`src/rtl/itof_pipe_if.sv`:
```
// rtl/itof_pipe_if.sv - operand/result handshake bundle for itof_pipe (out_inexact only with ITOF_PIPE_FLAGS_EN)
interface itof_pipe_if #(
    parameter int INT_W = 32
);
    logic             in_valid;
    logic             in_ready;
    logic [INT_W-1:0] in_data;
    logic             in_unsigned;
    logic [1:0]       in_rm;
    logic             out_valid;
    logic             out_ready;
    logic [31:0]      out_data;
`ifdef ITOF_PIPE_FLAGS_EN
    logic             out_inexact;
`endif

    modport master (
        output in_valid, in_data, in_unsigned, in_rm, out_ready,
        input  in_ready, out_valid, out_data
`ifdef ITOF_PIPE_FLAGS_EN
        , input out_inexact
`endif
    );

    modport slave (
        input  in_valid, in_data, in_unsigned, in_rm, out_ready,
        output in_ready, out_valid, out_data
`ifdef ITOF_PIPE_FLAGS_EN
        , output out_inexact
`endif
    );
endinterface

```
`src/rtl/itof_pipe.sv`:
```
// rtl/itof_pipe.sv - 3-stage INT_W-bit integer to binary32 converter; ITOF_PIPE_FLAGS_EN adds out_inexact
module itof_pipe #(
    parameter int INT_W = 32
) (
    input logic       clk,
    input logic       rstn,
    itof_pipe_if.slave bus
);
    localparam int LZW   = $clog2(INT_W + 1);
    localparam int EXT_W = INT_W + 24;

    logic advance;
    assign advance      = !bus.out_valid || bus.out_ready;
    assign bus.in_ready = advance;

    // stage 1: sign, magnitude, leading-zero count
    logic             s0;
    logic [INT_W-1:0] mag0;
    logic [LZW-1:0]   lz0;
    logic [1:0]       rm0;

    always_comb begin
        s0   = !bus.in_unsigned && bus.in_data[INT_W-1];
        mag0 = s0 ? -bus.in_data : bus.in_data;
        rm0  = (bus.in_rm == 2'b11) ? 2'b00 : bus.in_rm;
        lz0  = LZW'(INT_W);
        for (int i = 0; i < INT_W; i++) begin
            if (mag0[i]) lz0 = LZW'(INT_W - 1 - i);
        end
    end

    logic             v1, s1, zero1;
    logic [INT_W-1:0] mag1;
    logic [LZW-1:0]   lz1;
    logic [1:0]       rm1;

    // stage 2: normalise and round; the extra shift drops the hidden one
    logic [INT_W-1:0] frac_all;
    logic [EXT_W-1:0] ext2;
    logic [22:0]      mant2;
    logic             guard2, sticky2, inc2, carry2;
    logic [22:0]      frac2;

    always_comb begin
        frac_all = mag1 << ({1'b0, lz1} + 1'b1);
        ext2     = {frac_all, 24'b0};
        mant2    = ext2[EXT_W-1 -: 23];
        guard2   = ext2[EXT_W-24];
        sticky2  = |ext2[EXT_W-25:0];
        case (rm1)
            2'b01:   inc2 = 1'b0;
            2'b10:   inc2 = guard2;
            default: inc2 = guard2 && (sticky2 || mant2[0]);
        endcase
        {carry2, frac2} = {1'b0, mant2} + 24'(inc2);
    end

    logic           v2, s2, zero2, carry_q;
    logic [LZW-1:0] lz2;
    logic [22:0]    frac_q;
`ifdef ITOF_PIPE_FLAGS_EN
    logic           inx2;
`endif

    // stage 3: exponent and packing; a rounding carry leaves the fraction at zero
    logic [7:0]  exp3;
    logic [31:0] data3;

    always_comb begin
        exp3  = 8'(127 + INT_W - 1) - 8'(lz2) + 8'(carry_q);
        data3 = zero2 ? 32'h0 : {s2, exp3, frac_q};
    end

    always_ff @(posedge clk or negedge rstn) begin
        if (!rstn) begin
            v1            <= 1'b0;
            s1            <= 1'b0;
            zero1         <= 1'b0;
            mag1          <= '0;
            lz1           <= '0;
            rm1           <= 2'b00;
            v2            <= 1'b0;
            s2            <= 1'b0;
            zero2         <= 1'b0;
            carry_q       <= 1'b0;
            lz2           <= '0;
            frac_q        <= '0;
            bus.out_valid <= 1'b0;
            bus.out_data  <= 32'h0;
`ifdef ITOF_PIPE_FLAGS_EN
            inx2            <= 1'b0;
            bus.out_inexact <= 1'b0;
`endif
        end else if (advance) begin
            v1            <= bus.in_valid;
            s1            <= s0;
            zero1         <= (mag0 == '0);
            mag1          <= mag0;
            lz1           <= lz0;
            rm1           <= rm0;
            v2            <= v1;
            s2            <= s1;
            zero2         <= zero1;
            carry_q       <= carry2;
            lz2           <= lz1;
            frac_q        <= frac2;
            bus.out_valid <= v2;
            bus.out_data  <= data3;
`ifdef ITOF_PIPE_FLAGS_EN
            inx2            <= guard2 || sticky2;
            bus.out_inexact <= inx2 && !zero2;
`endif
        end
    end
endmodule

```
`src/flat_wrapper.sv`:
```
// flat-port wrapper written by rule: the top's interface ports become plain ports
module itof_pipe_flat 
#(
    parameter int INT_W = 32
)
  (clk, rstn, bus_in_valid, bus_in_data, bus_in_unsigned, bus_in_rm, bus_out_ready, bus_in_ready, bus_out_valid, bus_out_data);
  itof_pipe_if #(.INT_W(INT_W)) bus_i ();
  input logic clk;
  input logic rstn;
  input wire logic [$bits(bus_i.in_valid)-1:0] bus_in_valid;
  input wire logic [$bits(bus_i.in_data)-1:0] bus_in_data;
  input wire logic [$bits(bus_i.in_unsigned)-1:0] bus_in_unsigned;
  input wire logic [$bits(bus_i.in_rm)-1:0] bus_in_rm;
  input wire logic [$bits(bus_i.out_ready)-1:0] bus_out_ready;
  output wire logic [$bits(bus_i.in_ready)-1:0] bus_in_ready;
  output wire logic [$bits(bus_i.out_valid)-1:0] bus_out_valid;
  output wire logic [$bits(bus_i.out_data)-1:0] bus_out_data;
  assign bus_i.in_valid = bus_in_valid;
  assign bus_i.in_data = bus_in_data;
  assign bus_i.in_unsigned = bus_in_unsigned;
  assign bus_i.in_rm = bus_in_rm;
  assign bus_i.out_ready = bus_out_ready;
  assign bus_in_ready = bus_i.in_ready;
  assign bus_out_valid = bus_i.out_valid;
  assign bus_out_data = bus_i.out_data;
  itof_pipe #(.INT_W(INT_W)) u_core (.clk(clk), .rstn(rstn), .bus(bus_i));
endmodule
```
`config.mk`:
```
export PLATFORM = asap7
export DESIGN_NAME = itof_pipe_flat
export DESIGN_NICKNAME = d
export VERILOG_FILES = /design/src/rtl/itof_pipe_if.sv /design/src/rtl/itof_pipe.sv /design/src/flat_wrapper.sv
export SDC_FILE = /design/constraint.sdc
export NUM_CORES = 1
export LEC_CHECK = 0
export ABC_AREA = 1
export BUFFER_PORTS_ARGS = -buffer_cell BUFx2_ASAP7_75t_R
export CAP_MARGIN = 20
export CORE_ASPECT_RATIO = 1.25
export CORE_UTILIZATION = 30
export CORNER = WC
export CTS_CLUSTER_SIZE = 20
export DETAILED_ROUTE_END_ITERATION = 7
export SLEW_MARGIN = 10
export SYNTH_ARGS = -nofsm -noshare
export SYNTH_HDL_FRONTEND = slang
export SYNTH_SLANG_ARGS = --single-unit
```
`constraint.sdc`:
```
# times in ps, capacitances in fF
create_clock -name clk -period 930 [get_ports clk]
set_input_delay 46.5 -clock clk [delete_from_list [all_inputs] [get_ports clk]]
set_output_delay 46.5 -clock clk [all_outputs]
set_load 5 [all_outputs]
```
# Word-level counts from Yosys, hierarchy flattened
# Cells that the tools add are included.
# classes
add_sub_neg	5
n_eq_ne	3
shifts	1
n_mux	36
n_reduce_logical	8
# ops
op	n
2-to-1 mux 6 bit	32
2-to-1 mux 32 bit	2
logical NOT 32 bit	1
negation 32 bit	1
left shift 32 x 7 -> 32 bit	1
adder 23 x 1 -> 24 bit	1
adder 8 x 1 -> 8 bit	1
OR reduction 8 bit	1
subtractor 8 x 6 -> 8 bit (first input constant)	1
adder 6 x 1 -> 7 bit (second input constant)	1
equality test 2 bit (second input constant)	2
equality test 2 x 1 -> 1 bit (second input constant)	1
logical AND 1 bit	2
logical NOT 1 bit	2
logical OR 1 bit	2
2-to-1 mux 2 bit	1
case mux 1 bit (2 select lines)	1
# totals
regBits	109
wordCells	67

# Longest topological paths before layout
# Gate-level depths: netlist of run 1.
# depth
word_depth	35
depth_mapped	25
ltp_nobuf	23

# Least setup slack after synthesis of run 1
# OpenSTA, ideal clock, no wires.
# synth_timing
path_kind	flip-flop to flip-flop
startpoint	register u_core.lz1[1]
endpoint	register u_core.frac_q[22]
setup_time_ps	39.0
arrival_time_ps	815.1
required_time_ps	891.0
setup_slack_ps	76.0
stages_incl_launch_ff	22
period_less_slack_ps	854.0
path_cell_list	DFFASRHQNx1 -> NOR2x2 -> AND2x4 -> NAND2x2 -> NOR2x2 -> NAND2x2 -> BUFx6f -> AND3x1 -> NOR2x1 -> OR3x1 -> AO21x1 -> AOI21x1 -> NOR2x1 -> NOR2x1 -> NAND3x1 -> NOR2x2 -> AND3x1 -> AND3x4 -> NAND2x2 -> NOR2x1 -> XNOR2x2 -> OAI21x1
# synth_between
elab_chain_len	7
# synth_lines
item	line_no	text
from (decl)	itof_pipe.sv:34	logic [LZW-1:0] lz1;
from (signal assigned)	itof_pipe.sv:99	lz1 <= lz0;
adder 6 x 1 -> 7 bit (*)	itof_pipe.sv:45	frac_all = mag1 << ({1'b0, lz1} + 1'b1);
left shift 32 x 7 -> 32 bit (*)	itof_pipe.sv:45	
OR reduction 8 bit	itof_pipe.sv:49	sticky2 = |ext2[EXT_W-25:0];
logical OR 1 bit	itof_pipe.sv:53	default: inc2 = guard2 && (sticky2 || mant2[0]);
logical AND 1 bit	itof_pipe.sv:53	
case mux 1 bit (2 select lines)	itof_pipe.sv:50	case (rm1)
adder 23 x 1 -> 24 bit (*)	itof_pipe.sv:55	{carry2, frac2} = {1'b0, mant2} + 24'(inc2);
to (signal assigned)	itof_pipe.sv:106	frac_q <= frac2;
to (decl)	itof_pipe.sv:60	logic [22:0] frac_q;
# Every way passes the cells marked *; elsewhere a longest branch is shown, timed or not.
# A chain may end at the register's enable or synchronous reset.

# Worst setup path in the final report of run 1
# layout_timing
startpoint	register u_core.lz1[0]
endpoint	register u_core.frac_q[20]
# Same word-level chain as after synthesis.

==> results.json, run 1 <==
{
  "status": "finished, final reports clean",
  "synth_comb_area_leader": "simple AND/OR/NAND/NOR gates",
  "worstMarginPinSlew_ps": 223,
  "crit_type": "register to register",
  "clk_pin_slew_ps": 31,
  "register_area_um2": 40.6,
  "yosysMostFrequentCell": "INVx1",
  "synthSimpleGateAreaFrac_pct": 27.7,
  "max_stage_delay_ps": 109,
  "synth_compound_area_share_pct": 23.6,
  "netlist_top_cells_area": "DFFASRHQNx1, AO21x1, NOR2x1",
  "crit_fanout": 26,
  "syn_avg_cell_area_um2": 0.118,
  "synth_top_area_cell": "DFFASRHQNx1",
  "cp-start-kind": "register",
  "synthCells": 1091,
  "drt-total-wl_um": 2600,
  "fin_cells": 1399,
  "synth_commonest_cells": "INVx1, AO21x1, NOR2x1",
  "seq_area_frac_synth_pct": 31.4,
  "critPathSlowestCell": "DFFASRHQNx1",
  "avgViaCountPerCell": 6.35,
  "slew_headroom_pct": 30.3,
  "cts_htree_levels": 3,
  "period_needed_ps": 887,
  "numPortBuffers": 72,
  "path_cells": "BUFx3 > AND2x2 > NOR2x1 > BUFx3 > AO21x1 > NOR2x1 > AND2x2 > NOR2x1 > NAND3x1 > NOR2x1 > AOI21x1 > NAND3x1 > NOR3x1 > NAND3x1 > NOR3x1 > NAND3x1 > INVx1 > AOI21x1 > NOR2x1 > AOI21x1",
  "boundaryPins": 73,
  "syn_area_um2": 129,
  "ys_ff_latch": 107,
  "fillers": 2153,
  "cts_tree": "done",
  "crit_required_ps": 977,
  "synth_top_area_share_pct": 31.4,
  "synth_cell_types": 36,
  "std_cell_rows": 85,
  "rsz0062_at_grt": "no",
  "gp_congestion": 0.555,
  "nets": 1263,
  "cp_common_cell": "NOR2x1",
  "cp_num_buf_inv": 3,
  "gr-usage-all-layers_pct": 6.12,
  "die_h_um": 25.2,
  "core_area_um2": 425,
  "num_vias": 8878,
  "power_density_nw_per_um2": 4540,
  "holdCritPathClass": "input port to register",
  "initial_core_util_pct": 30.4,
  "grt_max_degree": 89,
  "min_period_over_period_pct": 95.3,
  "die_w_um": 20.6,
  "power_uw": 649,
  "synth_ff_type": "DFFASRHQNx1",
  "hold_viol": 0,
  "critPathArrivalTime_ps": 934,
  "setup_viol": 0,
  "grt_pass1_vias": 8283,
  "cts-root-buf": "BUFx8",
  "synth_fa_ha_area_share_pct": 0,
  "multiInputGateArea_um2": 74.3,
  "drv_cap": 0,
  "clk_latency_ps": 83,
  "cellLeakagePower_uw": 1.33,
  "cp-end-kind": "register",
  "drt_iter0_drc": 156,
  "cts_inserted_buffers": 9,
  "dr.pass1.iters": 4,
  "whs_ps": 7.93,
  "finClkSkew_ps": 6.92,
  "cts_max_path_buffers": 2,
  "max-vdd-ir-drop_uv": 1410,
  "synth_xor_area_share_pct": 6.22,
  "dpl.cell_count": 1377,
  "ant_nets": 0,
  "clock_sinks": 107,
  "drc": 0,
  "dieArea_um2": 518,
  "drive_gt1_share_pct": 24.4,
  "wl_per_cell_um": 1.86,
  "grt_pass1_wl_um": 4180,
  "dpl.hpwl_um": 2110,
  "maxSlewViolCount": 0,
  "setup_tns_ps": 0,
  "async_flop_share_pct": 100,
  "antenna_cells": 0,
  "gr-total-overflow": 0,
  "area_growth_pct": 10.9,
  "cp_top_family": "simple AND/OR/NAND/NOR gates",
  "ys_warn_count": 1,
  "fmax_mhz": 1130
}
cells in the final DEF (no fill, tap or decap), types with 5 or more instances in the layout:
master       instances
BUFx3                5
BUFx2               89
AND3x1              44
OA21x2              24
OR2x2                8
NAND3x1             19
XOR2x2              34
BUFx8               10
BUFx6f               5
AO32x1              39
INVx1              171
INVx2                6
DFFASRHQNx1        107
AO21x1             123
OAI22x1              5
OR3x1               15
AOI21x1             35
NOR3x1               8
TIEHIx1            107
OAI21x1             57
XNOR2x2             15
AND2x2              82
NOR2x1             115
NAND2x1             73
metrics by stage:
stage / worst slack [ps] / area [um2] / util, %
2_1_floorplan: 76.0 / 134 / -
4_1_cts: 16.5 / 143 / 33.6
6_report: 43.3 / 143 / 33.7
3_5_place_dp: 21.1 / 140 / 32.9
5_1_grt: 2.25 / 143 / 33.7
3_3_place_gp: 36.2 / 140 / 32.9
worst paths after layout:
path	start	endpoint	slack, ps	cells past startpoint
hold reg to reg	u_core.frac_q[15]	u_core.frac_q[15]	81	1
min in group asynchronous	rstn	u_core.bus.out_data[31]	10	2
hold / removal	bus_out_ready	u_core.carry_q	8	3
max in group asynchronous	rstn	u_core.mag1[1]	720	3
setup reg to reg	u_core.lz1[0]	u_core.frac_q[20]	43	20
setup / recovery	u_core.lz1[0]	u_core.frac_q[20]	43	20
logic make-up (layout without fill, tap and decap cells):
family | Yosys count | after routing
AND/OR/NAND/NOR | 378 | 378
buffers and inverters | 263 | 295
XOR/XNOR | 50 | 50
AO/OA/AOI/OAI | 292 | 292
flip-flops | 107 | 107
other | 1 | 107
worst register-to-register path: stages (launching register included):
cell	delay (ps)
DFFASRHQNx1	109
BUFx3	70
AND2x2	63
NOR2x1	26
BUFx3	74
AO21x1	57
NOR2x1	25
AND2x2	48
NOR2x1	22
NAND3x1	17
NOR2x1	20
AOI21x1	28
NAND3x1	48
NOR3x1	44
NAND3x1	40
NOR3x1	36
NAND3x1	42
INVx1	24
AOI21x1	22
NOR2x1	18
AOI21x1	19
where the power goes:
part	internal, uW	total, uW	switching, uW
clock	34.9	73.7	38.7
combinational	173	411	237
sequential	149	164	14.8
total	357	649	291
per-layer routing:
layer | global-route usage (%) | vias to the layer above | wire [um]
M5 | 1.34 | 0 | 49
M2 | 13.9 | 4929 | 1090
M1 | - | 3653 | -
M7 | 0 | - | 0
M6 | 0 | 0 | 0
M3 | 13.2 | 260 | 1350
M4 | 1.18 | 36 | 111
area by class of cell:
type	count	area share (%)
Clock buffer	11	1.36
Clock inverter	5	0.642
Inverter	178	5.52
Multi-Input combinational cell	720	51.9
Sequential cell	107	28.3
Tap cell	170	3.46
Tie cell	107	3.27
Timing Repair Buffer	101	5.50
what timing repair did:
action,CTS,global route
gates resized for setup,0,1
setup buffers,0,2
endpoints found under the hold margin,25,1
hold buffers,3,1
setup endpoints to repair,0,5
state kept, by name (all words and copies together) (netlist names):
name                  count
u_core.bus.out_valid      1
u_core.s2                 1
u_core.v1                 1
u_core.rm1                2
u_core.lz2                6
u_core.frac_q            23
u_core.mag1              32
u_core.s1                 1
u_core.bus.out_data      32
u_core.lz1                6
u_core.carry_q            1
u_core.v2                 1
No activity file was read; power rests on OpenSTA's default activity.
==> inputs of run 2 (changes only) <==
==> constraint.sdc (replaced) <==
# times in ps, capacitances in fF
create_clock -name clk -period 930 [get_ports clk]
set_input_delay 186 -clock clk [delete_from_list [all_inputs] [get_ports clk]]
set_output_delay 186 -clock clk [all_outputs]
set_load 2 [all_outputs]
==> results.json, run 2 (synthesis results as in run 1) <==
{
  "status": "finished, final reports clean",
  "rsz0062_at_grt": "yes",
  "critPathSlowestCell": "DFFASRHQNx1",
  "critPathArrivalTime_ps": 933,
  "num_vias": 8807,
  "gr-total-overflow": 0,
  "slew_headroom_pct": 25.0,
  "clock_sinks": 107,
  "cts_inserted_buffers": 9,
  "nets": 1265,
  "max-vdd-ir-drop_uv": 1450,
  "gp_congestion": 0.564,
  "utilization_pct": 33.6,
  "fin_area_um2": 143,
  "cts_max_path_buffers": 2,
  "dr.pass1.iters": 3,
  "holdCritPathClass": "register to register",
  "holdCritStartpoint": "u_core.v2",
  "wl_per_cell_um": 1.82,
  "fin_cells": 1401,
  "period_needed_ps": 890,
  "crit_required_ps": 973,
  "setup_viol": 0,
  "grt_pass1_vias": 8196,
  "fillers": 2130,
  "drt-total-wl_um": 2550,
  "final_cell_mix": "INVx1, AO21x1, NOR2x1",
  "std_cell_rows": 85,
  "die_h_um": 25.2,
  "dpl_cell_area_um2": 140,
  "drc": 0,
  "fmax_mhz": 1120,
  "dieArea_um2": 518,
  "crit_fanout": 7,
  "cts_tree": "done",
  "cts-root-buf": "BUFx8",
  "power_uw": 624,
  "drt_iter0_drc": 135,
  "avgViaCountPerCell": 6.29,
  "worstMarginPinSlew_ps": 240,
  "layout_commonest_cell": "INVx1",
  "crit_start": "u_core.lz1[2]",
  "min_period_over_period_pct": 95.7,
  "reg.largest.list": "u_core.bus.out_data x32, u_core.mag1 x32, u_core.frac_q x23",
  "antenna_cells": 0,
  "dpl.hpwl_um": 2090,
  "core_area_um2": 425,
  "gr-usage-all-layers_pct": 6.01,
  "clk_pin_slew_ps": 31,
  "cp-start-kind": "register",
  "r2r_start": "u_core.lz1[2]",
  "cellLeakagePower_uw": 1.33,
  "finClkSkew_ps": 6.16,
  "numPortBuffers": 72,
  "dp_worst_setup_slack_ps": -6.37,
  "drive_gt1_share_pct": 24.5,
  "fin_ws_ps": 40.0,
  "area_growth_pct": 10.7,
  "power_density_nw_per_um2": 4370,
  "hold_viol": 0,
  "cp_common_cell": "NOR2x1",
  "grt_max_degree": 89,
  "dpl.cell_count": 1383,
  "cts_htree_levels": 3,
  "ant_nets": 0,
  "crit_type": "register to register",
  "initial_core_util_pct": 30.4,
  "boundaryPins": 73,
  "drv_cap": 0,
  "grt_pass1_wl_um": 4120,
  "path_cells": "INVx1 > AND2x4 > NAND2x2 > NOR2x2 > NAND2x2 > BUFx6f > AND3x1 > NOR2x1 > OR3x1 > AO21x1 > AOI21x1 > NOR2x1 > NOR2x1 > NAND3x1 > NOR2x2 > AND3x1 > AND3x4 > NAND2x2 > NOR2x1 > XNOR2x2 > OAI21x1",
  "cp-end-kind": "register",
  "max_stage_delay_ps": 101,
  "clk_latency_ps": 82,
  "maxSlewViolCount": 0,
  "die_w_um": 20.6
}
-- run 2: changes by cell type in the layout (fill, tap and decap cells not counted), sizes merged --
cell / before / now
BUF: 112 / 114
CKINVDC: 2 / 1
INV: 181 / 182
-- run 2: worst max-delay path: cells and delay by family, from the launching register on --
family,cells,cell delay [ps]
AO/OA/AOI/OAI,3,91
XOR/XNOR,1,54
buffers and inverters,2,68
flip-flops,1,101
AND/OR/NAND/NOR,15,530
-- run 2: worst paths after layout --
check / end / slack (ps) / cells past startpoint
max: u_core.frac_q[22] / 40 / 21
min: u_core.bus.out_valid / 82 / 1
max reg2reg: u_core.frac_q[22] / 40 / 21
min reg2reg: u_core.bus.out_valid / 82 / 1
max in group asynchronous: u_core.mag1[1] / 595 / 2
min in group asynchronous: u_core.bus.out_data[31] / 134 / 1
-- run 2: cell type report --
cell class	instances	area, um2	share of cell area [%]
Sequential cell	107	40.6	28.4
Timing Repair Buffer	103	8.05	5.63
Multi-Input combinational cell	720	74.3	52.0
Clock inverter	5	0.642	0.449
Tie cell	107	4.68	3.27
Inverter	178	7.89	5.52
Clock buffer	11	1.82	1.28
Tap cell	170	4.96	3.47
-- run 2: what timing repair did --
item                                    in CTS  in global routing
gates resized for setup                      0                  1
endpoints found under the setup margin       0                  5
hold buffers                                 0                  0
setup buffers                                0                  2
endpoints found under the hold margin        0                  0
-- run 2: power breakdown --
group | leakage [uW] | switching [uW] | internal, uW
Sequential | 0.245 | 14.7 | 149
Combinational | 1.05 | 217 | 173
Clock | 0.0408 | 36.8 | 31.6
-- run 2: metrics by stage --
step                setup TNS [ps]  hold slack (ps)
floorplan                        0             79.0
global placement                 0             83.6
detailed placement           -12.3             83.5
CTS                              0             81.5
global route                 -1.30             85.9
finish                           0             81.6
-- run 2: metal layers --
| metal | track usage [%] | up-vias | routed length [um] |
|---|---|---|---|
| M3 | 13.2 | 260 | 1350 |
| M4 | 1.05 | 35 | 103 |
| M7 | 0 | - | 0 |
| M1 | - | 3657 | - |
| M6 | 0 | 0 | 0 |
| M2 | 13.5 | 4855 | 1060 |
| M5 | 1.15 | 0 | 37 |
==> inputs of run 3 (changes only) <==
--- a/config.mk
+++ b/config.mk
@@ -13,6 +13,7 @@
 export CORNER = WC
 export CTS_CLUSTER_SIZE = 20
 export DETAILED_ROUTE_END_ITERATION = 7
+export RECOVER_POWER = 25
 export SLEW_MARGIN = 10
 export SYNTH_ARGS = -nofsm -noshare
 export SYNTH_HDL_FRONTEND = slang
==> results.json, run 3 (synthesis results as in run 1) <==
{
  "grt_pass1_wl_um": 4120,
  "num_vias": 8809,
  "gr-total-overflow": 0,
  "drt-total-wl_um": 2550,
  "maxSlewViolCount": 110,
  "fin_cells": 1401,
  "min_period_over_period_pct": 95.7,
  "dr.pass1.iters": 3,
  "nets": 1265,
  "cts_max_path_buffers": 2,
  "gp_congestion": 0.564,
  "max-vdd-ir-drop_uv": 1450,
  "setup_tns_ps": 0,
  "dpl.hpwl_um": 2090,
  "crit_required_ps": 973,
  "drc": 0,
  "cp_num_buf_inv": 2,
  "cp_top_family": "simple AND/OR/NAND/NOR gates",
  "drt_iter0_drc": 135,
  "cellLeakagePower_uw": 1.33,
  "core_area_um2": 425,
  "die_w_um": 20.6,
  "clk_pin_slew_ps": 31,
  "crit_type": "register to register",
  "topRoutingLayerUsed": "M5",
  "die_h_um": 25.2,
  "cts-root-buf": "BUFx8",
  "final_cell_mix": "INVx1, AO21x1, NOR2x1",
  "numPortBuffers": 72,
  "hold_viol": 0,
  "dieArea_um2": 518,
  "holdCritPathClass": "register to register",
  "grt_max_degree": 89,
  "slew_headroom_pct": -28.4,
  "reg.largest.list": "u_core.bus.out_data x32, u_core.mag1 x32, u_core.frac_q x23",
  "cts_inserted_buffers": 9,
  "wl_per_cell_um": 1.82,
  "layout_commonest_cell": "INVx1",
  "max_stage_delay_ps": 101,
  "boundaryPins": 73,
  "cp-end-kind": "register",
  "cts_tree": "done",
  "avgViaCountPerCell": 6.29,
  "cts_htree_levels": 3,
  "initial_core_util_pct": 30.4,
  "violations": "max-slew violations",
  "area_growth_pct": 10.7,
  "ctsHoldBuffers": 0,
  "wl_m3_um": 1350,
  "worstMarginPinSlew_ps": 411,
  "cp-start-kind": "register",
  "path_cells": "INVx1 > AND2x4 > NAND2x2 > NOR2x2 > NAND2x2 > BUFx6f > AND3x1 > NOR2x1 > OR3x1 > AO21x1 > AOI21x1 > NOR2x1 > NOR2x1 > NAND3x1 > NOR2x2 > AND3x1 > AND3x4 > NAND2x2 > NOR2x1 > XNOR2x2 > OAI21x1",
  "rsz0062_at_grt": "yes",
  "gr-usage-all-layers_pct": 6.01,
  "crit_fanout": 7,
  "power_density_nw_per_um2": 4370,
  "wl_m4_um": 101,
  "finClkSkew_ps": 6.16,
  "cp_common_cell": "NOR2x1",
  "drv_cap": 0,
  "critPathArrivalTime_ps": 933,
  "clock_sinks": 107,
  "clk_latency_ps": 82,
  "period_needed_ps": 890,
  "std_cell_rows": 85,
  "critPathSlowestCell": "DFFASRHQNx1",
  "setup_viol": 0,
  "dpl.cell_count": 1383,
  "drive_gt1_share_pct": 24.5,
  "status": "finished, violations left",
  "wirelength_m2_um": 1060,
  "antenna_cells": 0,
  "ant_nets": 0,
  "grt_pass1_vias": 8196,
  "fmax_mhz": 1120
}
==> run 3: report_power, final <==
| group | internal, uW | switching, uW | total [uW] |
|---|---|---|---|
| Sequential | 150 | 14.7 | 165 |
| Clock | 31.6 | 36.8 | 68.5 |
| Combinational | 172 | 217 | 391 |
==> run 3: cell type report <==
class	instances	area (um2)
Fill cell	2131	282
Sequential cell	107	40.6
Clock inverter	5	0.642
Tap cell	170	4.96
Tie cell	107	4.68
Inverter	178	7.89
Timing Repair Buffer	103	7.98
Multi-Input combinational cell	720	74.3
Clock buffer	11	1.82
==> run 3: per-layer routing <==
| metal | vias up | GRT usage [%] |
|---|---|---|
| M7 | - | 0 |
| M6 | 0 | 0 |
| M5 | 0 | 1.15 |
| M4 | 35 | 1.05 |
| M3 | 258 | 13.2 |
| M2 | 4859 | 13.5 |
| M1 | 3657 | - |
==> run 3: worst paths after layout <==
kind,startpoint,endpoint,slack (ps),cells past startpoint
worst max-delay path,u_core.lz1[2],u_core.frac_q[22],40,21
worst min-delay path,u_core.v2,u_core.bus.out_valid,82,1
worst max register to register,u_core.lz1[2],u_core.frac_q[22],40,21
worst min register to register,u_core.v2,u_core.bus.out_valid,82,1
max in group asynchronous,rstn,u_core.mag1[1],432,2
min in group asynchronous,rstn,u_core.bus.out_data[31],172,1
==> run 3: metrics by stage <==
| step | setup WS (ps) | utilization [%] | area (um2) | power [uW] | hold WS [ps] |
|---|---|---|---|---|---|
| floorplan | 62.0 | - | 134 | 516 | 79.0 |
| global placement | 6.55 | 33.0 | 140 | 559 | 83.6 |
| detailed placement | -6.37 | 33.0 | 140 | 561 | 83.5 |
| CTS | 26.3 | 33.6 | 143 | 629 | 81.5 |
| global route | -1.30 | 33.6 | 143 | 654 | 85.9 |
| finish | 40.0 | 33.6 | 143 | 624 | 81.6 |
==> run 3: timing repair <==
action | 4_1_cts | 5_1_grt
setup buffers | 0 | 2
resized for setup | 0 | 1
endpoints found under the setup margin | 0 | 5
